### src/rtl/mem_access_unit.sv
// mem_access_unit: M-stage load/store engine. Validates the access in IDLE,
// drives a held bus request until the responder acknowledges, then presents
// the extended load data (DONE) or a one-cycle address exception (EXC).
module mem_access_unit (
  input  logic        clk,
  input  logic        reset,
  input  logic        valid_M,
  input  logic [3:0]  op_M,
  input  logic [31:0] AO_M,
  input  logic [31:0] V2_M,
  input  logic        isExc_M,
  input  logic        isOverflow_M,
  output logic        bus_req,
  output logic        bus_we,
  output logic [31:0] bus_addr,
  output logic [31:0] bus_wdata,
  output logic [3:0]  bus_byteen,
  input  logic        bus_ack,
  input  logic [31:0] bus_rdata,
  output logic        stall,
  output logic [31:0] rdata_W,
  output logic        done,
  output logic        isExc,
  output logic [4:0]  excCode
);

  localparam logic [3:0] OP_LW  = 4'd1;
  localparam logic [3:0] OP_LH  = 4'd2;
  localparam logic [3:0] OP_LHU = 4'd3;
  localparam logic [3:0] OP_LB  = 4'd4;
  localparam logic [3:0] OP_LBU = 4'd5;
  localparam logic [3:0] OP_SW  = 4'd6;
  localparam logic [3:0] OP_SH  = 4'd7;
  localparam logic [3:0] OP_SB  = 4'd8;

  localparam logic [1:0] S_IDLE = 2'd0;
  localparam logic [1:0] S_REQ  = 2'd1;
  localparam logic [1:0] S_DONE = 2'd2;
  localparam logic [1:0] S_EXC  = 2'd3;

  logic [1:0] state;
  logic [3:0] op_p1;
  logic [1:0] lane_p1;
  logic       is_load_p0;
  logic       is_store_p0;
  logic       req_p0;
  logic       fault_p0;

  // Address legality: alignment, overflow, memory map and device restrictions
  // (devices are word-only; the last word of each device window is read-only).
  function automatic logic addr_fault(input logic [3:0] op, input logic [31:0] ao,
                                      input logic ovf);
    logic word_acc, half_acc, store_acc, in_ram, in_dev, dev_ro;
    word_acc  = (op == OP_LW) || (op == OP_SW);
    half_acc  = (op == OP_LH) || (op == OP_LHU) || (op == OP_SH);
    store_acc = (op == OP_SW) || (op == OP_SH) || (op == OP_SB);
    in_ram    = (ao <= 32'h0000_2FFF);
    in_dev    = ((ao >= 32'h0000_7F00) && (ao <= 32'h0000_7F0B)) ||
                ((ao >= 32'h0000_7F10) && (ao <= 32'h0000_7F1B));
    dev_ro    = ((ao >= 32'h0000_7F08) && (ao <= 32'h0000_7F0B)) ||
                ((ao >= 32'h0000_7F18) && (ao <= 32'h0000_7F1B));
    addr_fault = ovf || (word_acc && (ao[1:0] != 2'b00)) || (half_acc && ao[0]) ||
                 !(in_ram || in_dev) || (in_dev && !word_acc) || (store_acc && dev_ro);
  endfunction

  function automatic logic [3:0] byteen_f(input logic [3:0] op, input logic [1:0] lo);
    case (op)
      OP_SH:   byteen_f = 4'b0011 << lo;
      OP_SB:   byteen_f = 4'b0001 << lo;
      default: byteen_f = 4'b1111;
    endcase
  endfunction

  function automatic logic [31:0] wdata_f(input logic [3:0] op, input logic [31:0] v2);
    case (op)
      OP_SH:   wdata_f = {2{v2[15:0]}};
      OP_SB:   wdata_f = {4{v2[7:0]}};
      default: wdata_f = v2;
    endcase
  endfunction

  function automatic logic [31:0] load_extend(input logic [3:0] op, input logic [1:0] lo,
                                              input logic [31:0] word);
    logic [15:0] half;
    logic [7:0]  byte_v;
    half = lo[1] ? word[31:16] : word[15:0];
    case (lo)
      2'd0:    byte_v = word[7:0];
      2'd1:    byte_v = word[15:8];
      2'd2:    byte_v = word[23:16];
      default: byte_v = word[31:24];
    endcase
    case (op)
      OP_LH:   load_extend = {{16{half[15]}}, half};
      OP_LHU:  load_extend = {16'h0000, half};
      OP_LB:   load_extend = {{24{byte_v[7]}}, byte_v};
      OP_LBU:  load_extend = {24'h000000, byte_v};
      default: load_extend = word;
    endcase
  endfunction

  // Stage p0: decode and check the M-stage instruction as it arrives
  assign is_load_p0  = (op_M >= OP_LW) && (op_M <= OP_LBU);
  assign is_store_p0 = (op_M >= OP_SW) && (op_M <= OP_SB);
  assign req_p0      = valid_M && (is_load_p0 || is_store_p0) && !isExc_M;
  assign fault_p0    = addr_fault(op_M, AO_M, isOverflow_M);

  assign bus_req = (state == S_REQ);
  assign done    = (state == S_DONE);
  assign isExc   = (state == S_EXC);
  assign stall   = ((state == S_IDLE) && req_p0) || (state == S_REQ);

  // Stage p1: FSM plus latched access; bus outputs come straight from these registers
  always_ff @(posedge clk) begin
    if (reset) begin
      state      <= S_IDLE;
      op_p1      <= 4'd0;
      lane_p1    <= 2'd0;
      bus_we     <= 1'b0;
      bus_addr   <= 32'd0;
      bus_wdata  <= 32'd0;
      bus_byteen <= 4'b0000;
      rdata_W    <= 32'd0;
      excCode    <= 5'd0;
    end else begin
      case (state)
        S_IDLE: begin
          if (req_p0) begin
            if (fault_p0) begin
              state   <= S_EXC;
              excCode <= is_store_p0 ? 5'd5 : 5'd4;
            end else begin
              state      <= S_REQ;
              op_p1      <= op_M;
              lane_p1    <= AO_M[1:0];
              bus_we     <= is_store_p0;
              bus_addr   <= {AO_M[31:2], 2'b00};
              bus_wdata  <= wdata_f(op_M, V2_M);
              bus_byteen <= byteen_f(op_M, AO_M[1:0]);
            end
          end
        end
        S_REQ: begin
          if (bus_ack) begin
            state <= S_DONE;
            if (!bus_we) rdata_W <= load_extend(op_p1, lane_p1, bus_rdata);
          end
        end
        default: state <= S_IDLE;
      endcase
    end
  end

endmodule

### config.mk
export PLATFORM = ihp-sg13g2
export DESIGN_NAME = mem_access_unit
export DESIGN_NICKNAME = d
export VERILOG_FILES = /design/src/rtl/mem_access_unit.sv
export SDC_FILE = /design/constraint.sdc
export NUM_CORES = 1
export LEC_CHECK = 0
export BUFFER_PORTS_ARGS = -buffer_cell sg13g2_buf_2
export CORE_MARGIN = 25
export CORE_UTILIZATION = 50
export CTS_BUF_LIST = sg13g2_buf_8
export DETAILED_ROUTE_END_ITERATION = 8
export HOLD_SLACK_MARGIN = 0.1
export PLACE_DENSITY_LB_ADDON = 0.08
export SETUP_SLACK_MARGIN = 0.02
export SYNTH_ARGS = -nofsm -noshare
export SYNTH_HDL_FRONTEND = slang
export SYNTH_SLANG_ARGS = --single-unit
### constraint.sdc
create_clock -name clk -period 2 [get_ports clk]
set_input_delay 0.6 -clock clk [delete_from_list [all_inputs] [get_ports clk]]
set_output_delay 0.6 -clock clk [all_outputs]
set_load 0.02 [all_outputs]
After elaboration in Yosys (flattened, before gate mapping)
Index checks and enable logic that the tools add are counted.
- input bits: 106
- bits in registers: 112
- output and inout bits: 110
- equal/unequal tests: 17
- mux-type cells: 10
- bitwise logic cells: 2
- $lt $le $gt $ge: 11
- shift operators: 2
- reductions and logical operators: 38
- operators by type and width (cell ; count):
    $ge A32 B15 Y1 const B ; 4
    $pmux W32 S4 ; 1
    $le A32 B15 Y1 const B ; 2
    $pmux W32 S2 ; 1
    $le A32 B14 Y1 const B ; 1
    $pmux W8 S3 ; 1
    $eq A4 B2 Y1 const B ; 4
    $eq A4 B3 Y1 const B ; 4
    $mux W16 ; 1
    $logic_or A1 B1 Y1 ; 15
    $logic_and A1 B1 Y1 ; 13
    $reduce_and A3 Y1 ; 3
    $pmux W4 S2 ; 1
    $eq A2 B2 Y1 const B ; 3
    $mux W2 ; 3
    $eq A2 B1 Y1 const B ; 2
    $eq A4 B1 Y1 const B ; 1
    $eq A4 B4 Y1 const B ; 1
    $ge A4 B1 Y1 const B ; 1
    $ge A4 B3 Y1 const B ; 1
    $le A4 B3 Y1 const B ; 1
    $le A4 B4 Y1 const B ; 1
    $logic_not A2 Y1 ; 2
    $pmux W2 S2 ; 1
    9 further kinds ; 12

Depth between registers and ports, before layout
Gate-level depths: netlist (run 1).
- depth after elaboration: 11
- depth in mapped cells: 10
- depth with buffers taken out: 6

Worst setup path before layout (run 1)
OpenSTA, ideal clock, no wires.
- path kind: input-to-output
- start point: input port op_M[0]
- end point: output port stall
- cell stages on the path: 5
- data required time: 1.400 ns
- arrival: 1.271 ns
- setup slack: 0.129 ns
- buffers on the path: 1
- cell sequence: buf_8 > nor3_1 > xnor2_1 > nor4_2 > or2_1
- cells in the longest elaborated chain, start to end: 7
- RTL lines (what ; line ; source):
    from (decl) ; 8 ; input logic [3:0] op_M,
    $ge A4 B1 Y1 (tied with other cells) ; 103 ; assign is_load_p0 = (op_M >= OP_LW) && (op_M <= OP_LBU);
    $logic_and A1 B1 Y1, on equally long branches ; 103, 104 ;
    $logic_or A1 B1 Y1 (*) ; 105 ; assign req_p0 = valid_M && (is_load_p0 || is_store_p0) && !isExc_M;
    $logic_and A1 B1 Y1 (*) (2 in series) ; 105 ;
    $logic_and A1 B1 Y1 (*) ; 111 ; assign stall = ((state == S_IDLE) && req_p0) || (state == S_REQ);
    $logic_or A1 B1 Y1 (*) ; 111 ;
    to (decl) ; 20 ; output logic stall,
Every way passes the cells marked *; elsewhere a longest branch is shown, timed or not.

Worst setup path after layout (run 1)
Same ends and word-level chain as after synthesis.

==> impl_metrics.toml, run 1 <==
[status]
status = "finished, violations left"
violations = "fanout limit"

[floorplan]
dieArea_um2 = 38500
coreArea_um2 = 20900
pin_count = 216
die_h_um = 196
rows = 38
start_util_pct = 51.2
die_w_um = 196
tapCellCount = 0

[critical_path]
path_delay_family = "simple AND/OR/NAND/NOR gates"
critPathBufInv = 2
path_max_fanout = 6
max_stage_delay_ns = 0.16
worstPathRequired_ns = 1.40
crit_arrival_ns = 1.27
path_class = "in -> out"
cp-end-kind = "output pin"
crit_path_start_kind = "primary input"
rrSetupSlack_ns = 0.57
path_common_cell = "buf_2"
slowest_stage = "nor4_2"
crit_chain = "buf_2, nor3_2, xnor2_1, nor4_2, or2_1, buf_2"

[clock_tree]
cts.path.max_buffers = 2
cts_made_buffers = 17
insertion_delay_ns = 0.24
cts_tree = "built"
cts.clk_slew.worst_paths_ns = 0.03
clkSinkCount = 109
clock-root-buffer = "buf_8"
cts_hold_buf = 0
htreeDepth = 4

[detailed_routing]
drt_iter0_markers = 371
antenna_left = 0
wire_per_inst_um = 27.3
wirelength_um = 27300
num_vias = 5496
via_per_inst = 5.49
metal3WireLength_um = 12200
wl_metal2_um = 14500
dr.pass1.iters = 5
route.metal4.wl_um = 677
drc = 0

[synthesis]
avgSynthCellArea_um2 = 16.7
synth_top_cell_by_area = "dfrbpq_1"
synth.most_common_cell = "dfrbpq_1"
ys_ff_latch = 109
ys_top_cells_by_area = "dfrbpq_1 (50%), mux2_1 (7.3%), a221oi_1 (5.7%)"
ys_seq_area_share_pct = 49.9
netlist_area_um2 = 10700
synth_cell_types = 35
synth_commonest_cells = "dfrbpq_1 (109), inv_1 (64), nand2_1 (61)"
ys_warn_count = 1
synth_top_area_share_pct = 49.9
synthCells = 639
synth_flop_cell = "dfrbpq_1"

[place]
place_area_um2 = 13500
place_hpwl_um = 22900
place.gp.congestion = 0.590
port_buffers = 210
place_inst = 982

[layout]
nets = 1107
stdcell_count = 1002
num_antenna_cells = 0
area_growth_pct = 29.9
fin_area_um2 = 13900
fill_cells = 1078
drive_gt1_share_pct = 24.9

[global_routing]
grt_overflow = 0
grt_pass1_wl_um = 41000
track_usage_pct = 9.45
antenna_found_initial = 0
grt_max_degree = 17
grt_pass1_vias = 5803

[power]
ir_drop_mv = 5.53
p_per_area_nw_per_um2 = 320
p_total_mw = 4.45
p_leak_nw = 508

[timing]
slew_headroom_pct = 77.2
hold_slack_ns = 0.273
fin_setup_tns_ns = 0
skew_ns = 0.00493
hold_viol = 0
drv_slew = 0
max_slew.worst_pin.slew_ns = 0.572
min_period_over_period_pct = 93.5
rsz0062_at_grt = "false"
setup_viol = 0
drv_fanout = 1
min_period_ns = 1.87
fmax_ghz = 0.535

[run]
maxCapViolCount = 0

[worst_hold_path]
worstHoldPathType = "reg -> reg"
## what timing repair did
action / in CTS / in global routing
endpoints found under the setup margin: 0 / 1
gates resized for setup: 0 / 1
setup buffers: 0 / 0
## routing by layer
metal / part of all wire [%] / track usage [%] / vias to the layer above
Metal4: 2.5 / 0.194 / 0
Metal2: 53 / 23.6 / 2467
Metal5: 0 / 0 / -
Metal1: - / - / 2892
Metal3: 45 / 14.9 / 137
## per-stage QoR
| stage | setup WS (ns) | util, % |
|---|---|---|
| 2_1_floorplan | 0.129 | - |
| 3_3_place_gp | 0.0541 | 64.5 |
| 3_5_place_dp | 0.00920 | 64.5 |
| 4_1_cts | 0.0811 | 66.5 |
| 5_1_grt | 0.0651 | 66.5 |
| 6_report | 0.130 | 66.5 |
## registers in the layout, indices dropped and copies added, names as in the netlist
signal and count:
bus_wdata 32, rdata_W 32, bus_addr 30, bus_byteen 4, op_p1 4, excCode 2, lane_p1 2, state 2
bus_we 1
## final timing paths
check | end | startpoint | cells past startpoint
worst max register to register | rdata_W[2] | state[0] | 6
worst min-delay path | bus_addr[24] | bus_addr[24] | 1
worst min register to register | bus_addr[24] | bus_addr[24] | 1
worst max-delay path | stall | op_M[0] | 6
## area by class of cell
class	count	area (µm²)	share of cell area, %
clock buffer	17	401	2.89
clock inverter	3	16.3	0.117
inverter	65	356	2.56
multi-input combinational	402	4370	31.4
sequential	109	5340	38.4
tie	114	827	5.95
timing repair buffer	292	2590	18.6
## cells by family after synthesis
family | after synthesis | share of synthesized area (%)
compound gates | 159 | 17.0
simple gates | 198 | 16.0
xor+xnor | 1 | 0.136
other cells | 2 | 0.136
buf+inv | 126 | 9.18
mux | 44 | 7.65
flops | 109 | 49.9
## cell usage in the layout (no fill, tap or decap), types with 6 or more instances in the layout
cell and n:
nand2_1 61, a221oi_1 42, nor3_1 6, and2_1 24
tiehi 109, buf_1 65, a22oi_1 18, buf_2 221
nor2b_1 35, dfrbpq_1 109, inv_1 67, o21ai_1 12
buf_8 20, a21o_1 30, nand3_1 29, mux2_1 43
a21oi_1 56, nor2_1 20
## where the power goes
part	internal (mW)	switching, mW	total [mW]
registers	2.98	0.00823	2.99
clock network	0.625	0.530	1.16
logic	0.124	0.183	0.307
total	3.73	0.722	4.45
## worst register-to-register path, stage delays in order, from the launching register on
cell      delay [ns]
dfrbpq_1        0.22
nor2b_1         0.19
nand3b_1        0.30
buf_2           0.20
buf_1           0.16
a221oi_1        0.14
a221oi_1        0.10
(Power assumes the default switching activity.)
==> run 2: changes to the inputs <==
--- a/config.mk
+++ b/config.mk
@@ -5,11 +5,12 @@
 export SDC_FILE = /design/constraint.sdc
 export NUM_CORES = 1
 export LEC_CHECK = 0
-export BUFFER_PORTS_ARGS = -buffer_cell sg13g2_buf_2
+export ABC_AREA = 1
 export CORE_MARGIN = 25
 export CORE_UTILIZATION = 50
 export CTS_BUF_LIST = sg13g2_buf_8
 export DETAILED_ROUTE_END_ITERATION = 8
+export DONT_BUFFER_PORTS = 1
 export HOLD_SLACK_MARGIN = 0.1
 export PLACE_DENSITY_LB_ADDON = 0.08
 export SETUP_SLACK_MARGIN = 0.02
==> run 2 against run 1 <==
The run still ends with fanout limit unresolved. Die area increased by 8.9%. First-iteration DRC count decreased by 35%. Largest power group unchanged. Power decreased by 2.9%. Critical path depth increased by 1.
==> impl_metrics.toml, run 2 <==
[status]
status = "finished, violations left"
violations = "fanout limit"

[timing]
skew_ns = 0.00454
drv_fanout = 1
setup_viol = 0
hold_viol = 0
max_slew.worst_pin.slew_ns = 0.301
fin_ws_ns = 0.134
min_period_over_period_pct = 93.3
slew_headroom_pct = 88.0
min_period_ns = 1.87
rsz0062_at_grt = "false"
fin_setup_tns_ns = 0
drv_slew = 0
fmax_ghz = 0.536

[synthesis]
avgSynthCellArea_um2 = 15.1
synth_cell_types = 32
synthCells = 792
ys_warn_count = 1
ys_seq_area_share_pct = 44.6
synth_flop_cell = "dfrbpq_1"
synth_top_area_share_pct = 44.6
ys_ff_latch = 109
synth_commonest_cells = "nand2_2 (130), dfrbpq_1 (109), inv_1 (91)"
synth_top_cell_by_area = "dfrbpq_1"
netlist_area_um2 = 12000
synth.most_common_cell = "nand2_2"
ys_top_cells_by_area = "dfrbpq_1 (45%), nand2_2 (12%), a21oi_1 (5.1%)"

[place]
place_area_um2 = 12800
port_buffers = 0
pre_cts_slack_ns = -0.0471
place.gp.congestion = 0.629
place_hpwl_um = 23500

[critical_path]
path_max_fanout = 11
critPathLaunch = "op_M[0]"
max_stage_delay_ns = 0.15
cp-end-kind = "output pin"
worstPathRequired_ns = 1.40
crit_path_start_kind = "primary input"
crit_arrival_ns = 1.27
r2r-start = "lane_p1[1]"
path_common_cell = "inv_1"
path_class = "in -> out"
crit_chain = "inv_1, nand2_1, nor2_2, o21ai_1, nor3_2, nor2_1, inv_1"
slowest_stage = "nor3_2"

[power]
ir_drop_mv = 13.3
p_per_area_nw_per_um2 = 327
p_leak_nw = 692
p_total_mw = 4.32

[layout]
final_cell_mix = "nand2_2 (130), dfrbpq_1 (109), tiehi (109)"
multiInputGateArea_um2 = 5320
fill_cells = 1339
area_growth_pct = 10.1
reg.largest.list = "bus_wdata (32), rdata_W (32), bus_addr (30)"
final_common_cell = "nand2_2"
seq_area_um2 = 5340
nets = 1058
drive_gt1_share_pct = 26.7
num_antenna_cells = 0
fin_area_um2 = 13200
final_core_util_pct = 56.6

[floorplan]
dieArea_um2 = 41900
coreArea_um2 = 23300
die_w_um = 205
pin_count = 216
tapCellCount = 0
rows = 40
start_util_pct = 51.4
die_h_um = 205

[clock_tree]
htreeDepth = 4
post_cts_resized = 0
cts_tree = "built"
clkSinkCount = 109
insertion_delay_ns = 0.24
cts_hold_buf = 0
clock-root-buffer = "buf_8"
cts_made_buffers = 17
cts.clk_slew.worst_paths_ns = 0.03
cts_setup_buffers = 0
cts.path.max_buffers = 2

[worst_hold_path]
worstHoldPathType = "reg -> reg"
worstHoldStart = "bus_addr[28]"

[detailed_routing]
antenna_left = 0
via_per_inst = 5.46
wirelength_um = 27000
wire_per_inst_um = 28.4
drt_iter0_markers = 243
drc = 0
num_vias = 5200
dr.pass1.iters = 4

[global_routing]
track_usage_pct = 8.56
grt_pass1_vias = 5309
antenna_found_initial = 0
grt_overflow = 0
grt_pass1_wl_um = 39600
grt_max_degree = 17

[run]
maxCapViolCount = 0
==> run 2: worst max-delay path, delay by kind of cell <==
| kind | cells | cell delay, ns |
|---|---|---|
| AND/OR/NAND/NOR | 4 | 0.40 |
| AO/OA/AOI/OAI | 1 | 0.08 |
| buffers and inverters | 2 | 0.18 |
==> run 2: kinds of logic after synthesis <==
| group | after synthesis | synth area share (%) |
|---|---|---|
| AND/OR/NAND/NOR | 388 | 32.0 |
| flip-flops | 109 | 44.6 |
| other | 2 | 0.121 |
| multiplexers | 7 | 1.06 |
| AO/OA/AOI/OAI | 143 | 11.4 |
| buffers and inverters | 143 | 10.9 |
==> run 2: stage by stage <==
stage / std cells / hold slack, ns
3_5_place_dp: 933 / 0.357
2_1_floorplan: 904 / 0.322
3_3_place_gp: 933 / 0.352
6_report: 953 / 0.358
4_1_cts: 953 / 0.366
5_1_grt: 953 / 0.375
==> run 2: area by class of cell <==
class | instances | area share (%)
timing repair buffer | 78 | 5.78
clock buffer | 17 | 3.04
sequential | 109 | 40.5
inverter | 94 | 3.95
tie | 114 | 6.27
multi-input combinational | 538 | 40.3
clock inverter | 3 | 0.124
==> run 2: path summary, 6_finish.rpt <==
kind	endpoint	slack [ns]	cells past startpoint
min reg2reg	bus_addr[28]	0.36	1
max reg2reg	rdata_W[18]	0.43	7
min	bus_addr[28]	0.36	1
max	stall	0.13	7
==> run 2: report_power, final <==
part / total (mW) / internal, mW / switching, mW
clock network: 1.15 / 0.625 / 0.521
logic: 0.177 / 0.0509 / 0.126
registers: 3.00 / 2.97 / 0.0218
==> run 2: routing by layer <==
metal / up-vias / global-route usage, % / part of all wire [%] / routed length [µm]
Metal1: 2797 / - / - / -
Metal2: 2300 / 20.6 / 51 / 13900
Metal3: 103 / 14.3 / 47 / 12600
Metal4: 0 / 0 / 1.8 / 489
Metal5: - / 0 / 0 / 0
==> run 3: changes to the inputs <==
==> constraint.sdc (replaced) <==
create_clock -name clk -period 2.03 [get_ports clk]
set_input_delay 0.609 -clock clk [delete_from_list [all_inputs] [get_ports clk]]
set_output_delay 0.609 -clock clk [all_outputs]
set_load 0.02 [all_outputs]
==> run 3 against run 2 <==
The flow still finishes with violations (fanout limit). Count of clock-buffer cells in the layout unchanged. Wire length increased by 2.5%. Global-route usage increased by 0.23 points. Register-to-register slack improved by 0.05 ns. Sequential cell count unchanged. Via count decreased by 0.60%. Setup slack improved by 0.025 ns. Sequential share of layout area increased by 0.30 points. Die area unchanged. Power decreased by 1.1%. Utilization decreased by 0.41 points.
==> impl_metrics.toml, run 3 (same netlist as run 2, synthesis figures left out) <==
[critical_path]
max_stage_delay_ns = 0.12
path_max_fanout = 11
path_common_cell = "inv_1"
cp-end-kind = "output pin"
crit_chain = "inv_1, nand2_1, nor2_2, o21ai_1, nor3_2, nor2_1, inv_1"
crit_path_start_kind = "primary input"
rrSetupSlack_ns = 0.48
r2r_end = "rdata_W[22]"
slowest_stage = "nor2_2"
worstRegToRegCells = 7
r2r-start = "lane_p1[1]"
crit_arrival_ns = 1.26
worstPathRequired_ns = 1.42
path_class = "in -> out"

[timing]
setup_viol = 0
drv_slew = 0
skew_ns = 0.00445
slew_headroom_pct = 88.4
hold_slack_ns = 0.358
hold_viol = 0
drv_fanout = 1
min_period_ns = 1.87
max_slew.worst_pin.slew_ns = 0.291
rsz0062_at_grt = "false"
min_period_over_period_pct = 92.2
fin_setup_tns_ns = 0
fmax_ghz = 0.534

[clock_tree]
cts_made_buffers = 17
cts.path.max_buffers = 2
clock-root-buffer = "buf_8"
cts.clk_slew.worst_paths_ns = 0.03
cts_hold_buf = 0
cts_setup_buffers = 0
cts_tree = "built"
post_cts_resized = 0
clkSinkCount = 109
insertion_delay_ns = 0.24
htreeDepth = 4

[layout]
final_common_cell = "nand2_2"
drive_gt1_share_pct = 26.5
nets = 1050
final_cell_mix = "nand2_2 (130), dfrbpq_1 (109), tiehi (109)"
area_growth_pct = 9.27
num_antenna_cells = 0
fill_cells = 1313
reg.largest.list = "bus_wdata (32), rdata_W (32), bus_addr (30)"

[global_routing]
metal3_usage_pct = 14.5
track_usage_pct = 8.79
grt_use_metal2_pct = 21.4
grt_overflow = 0
grt_pass1_wl_um = 40300
grt_max_degree = 17
gr-max-usage-layer = "Metal2"
grtUsagemetal4_pct = 0
antenna_found_initial = 0
grt_pass1_vias = 5271

[detailed_routing]
wire_per_inst_um = 29.3
antenna_left = 0
drt_iter0_markers = 276
dr.pass1.iters = 4
num_vias = 5169
wirelength_um = 27700
drc = 0
via_per_inst = 5.47

[floorplan]
coreArea_um2 = 23300
start_util_pct = 51.4
dieArea_um2 = 41900
rows = 40
tapCellCount = 0
pin_count = 216
die_w_um = 205
die_h_um = 205

[place]
place.gp.congestion = 0.650
place_hpwl_um = 23900
port_buffers = 0

[worst_hold_path]
whs_path_depth = 1
worstHoldPathType = "reg -> reg"
worstHoldStart = "bus_addr[18]"
worstHoldEndpoint = "bus_addr[18]"

[power]
p_leak_nw = 703
p_total_mw = 4.27
p_per_area_nw_per_um2 = 326
ir_drop_mv = 7.00

[status]
status = "finished, violations left"
violations = "fanout limit"

[run]
maxCapViolCount = 0
==> run 3: worst max path at each step <==
| stage | end | slack, ns | from |
|---|---|---|---|
| finish | stall | 0.16 | op_M[0] |
| global route | bus_wdata[26] | 0.06 | AO_M[13] |
| CTS | stall | 0.16 | op_M[0] |
| detailed placement | bus_wdata[26] | -0.08 | AO_M[11] |
| global placement | bus_wdata[31] | 0.03 | AO_M[11] |
| floorplan | stall | 0.15 | op_M[0] |
==> run 3: power by group <==
| group | internal (mW) | total, mW | switching, mW |
|---|---|---|---|
| clock | 0.616 | 1.15 | 0.529 |
| combinational | 0.0479 | 0.174 | 0.126 |
| sequential | 2.93 | 2.95 | 0.0214 |
==> run 3: cell type report <==
| type | count | area [µm²] | area share (%) |
|---|---|---|---|
| Multi-Input combinational cell | 538 | 5320 | 40.6 |
| Inverter | 94 | 521 | 3.98 |
| Sequential cell | 109 | 5340 | 40.8 |
| Tie cell | 114 | 827 | 6.32 |
| Clock inverter | 3 | 16.3 | 0.125 |
| Clock buffer | 17 | 401 | 3.06 |
| Timing Repair Buffer | 70 | 666 | 5.09 |
==> run 3: layer usage <==
metal	wire (µm)	up-vias
Metal2	14500	2304
Metal5	0	-
Metal1	-	2779
Metal4	398	0
Metal3	12800	86
==> run 3: worst max-delay path: cells and delay by family <==
| family | cells | cell delay [ns] |
|---|---|---|
| buffers and inverters | 2 | 0.19 |
| and+or+nand+nor | 4 | 0.35 |
| AOI/OAI and AO/OA | 1 | 0.11 |
==> run 3: per-stage QoR <==
| stage | utilization, % | setup slack [ns] | instances | area [µm²] |
|---|---|---|---|---|
| 5_1_grt | 56.2 | 0.0601 | 945 | 13100 |
| 6_report | 56.2 | 0.159 | 945 | 13100 |
| 4_1_cts | 56.2 | 0.158 | 945 | 13100 |
| 3_5_place_dp | 54.4 | -0.0799 | 925 | 12700 |
| 2_1_floorplan | - | 0.152 | 904 | 12800 |
| 3_3_place_gp | 54.4 | 0.0256 | 925 | 12700 |
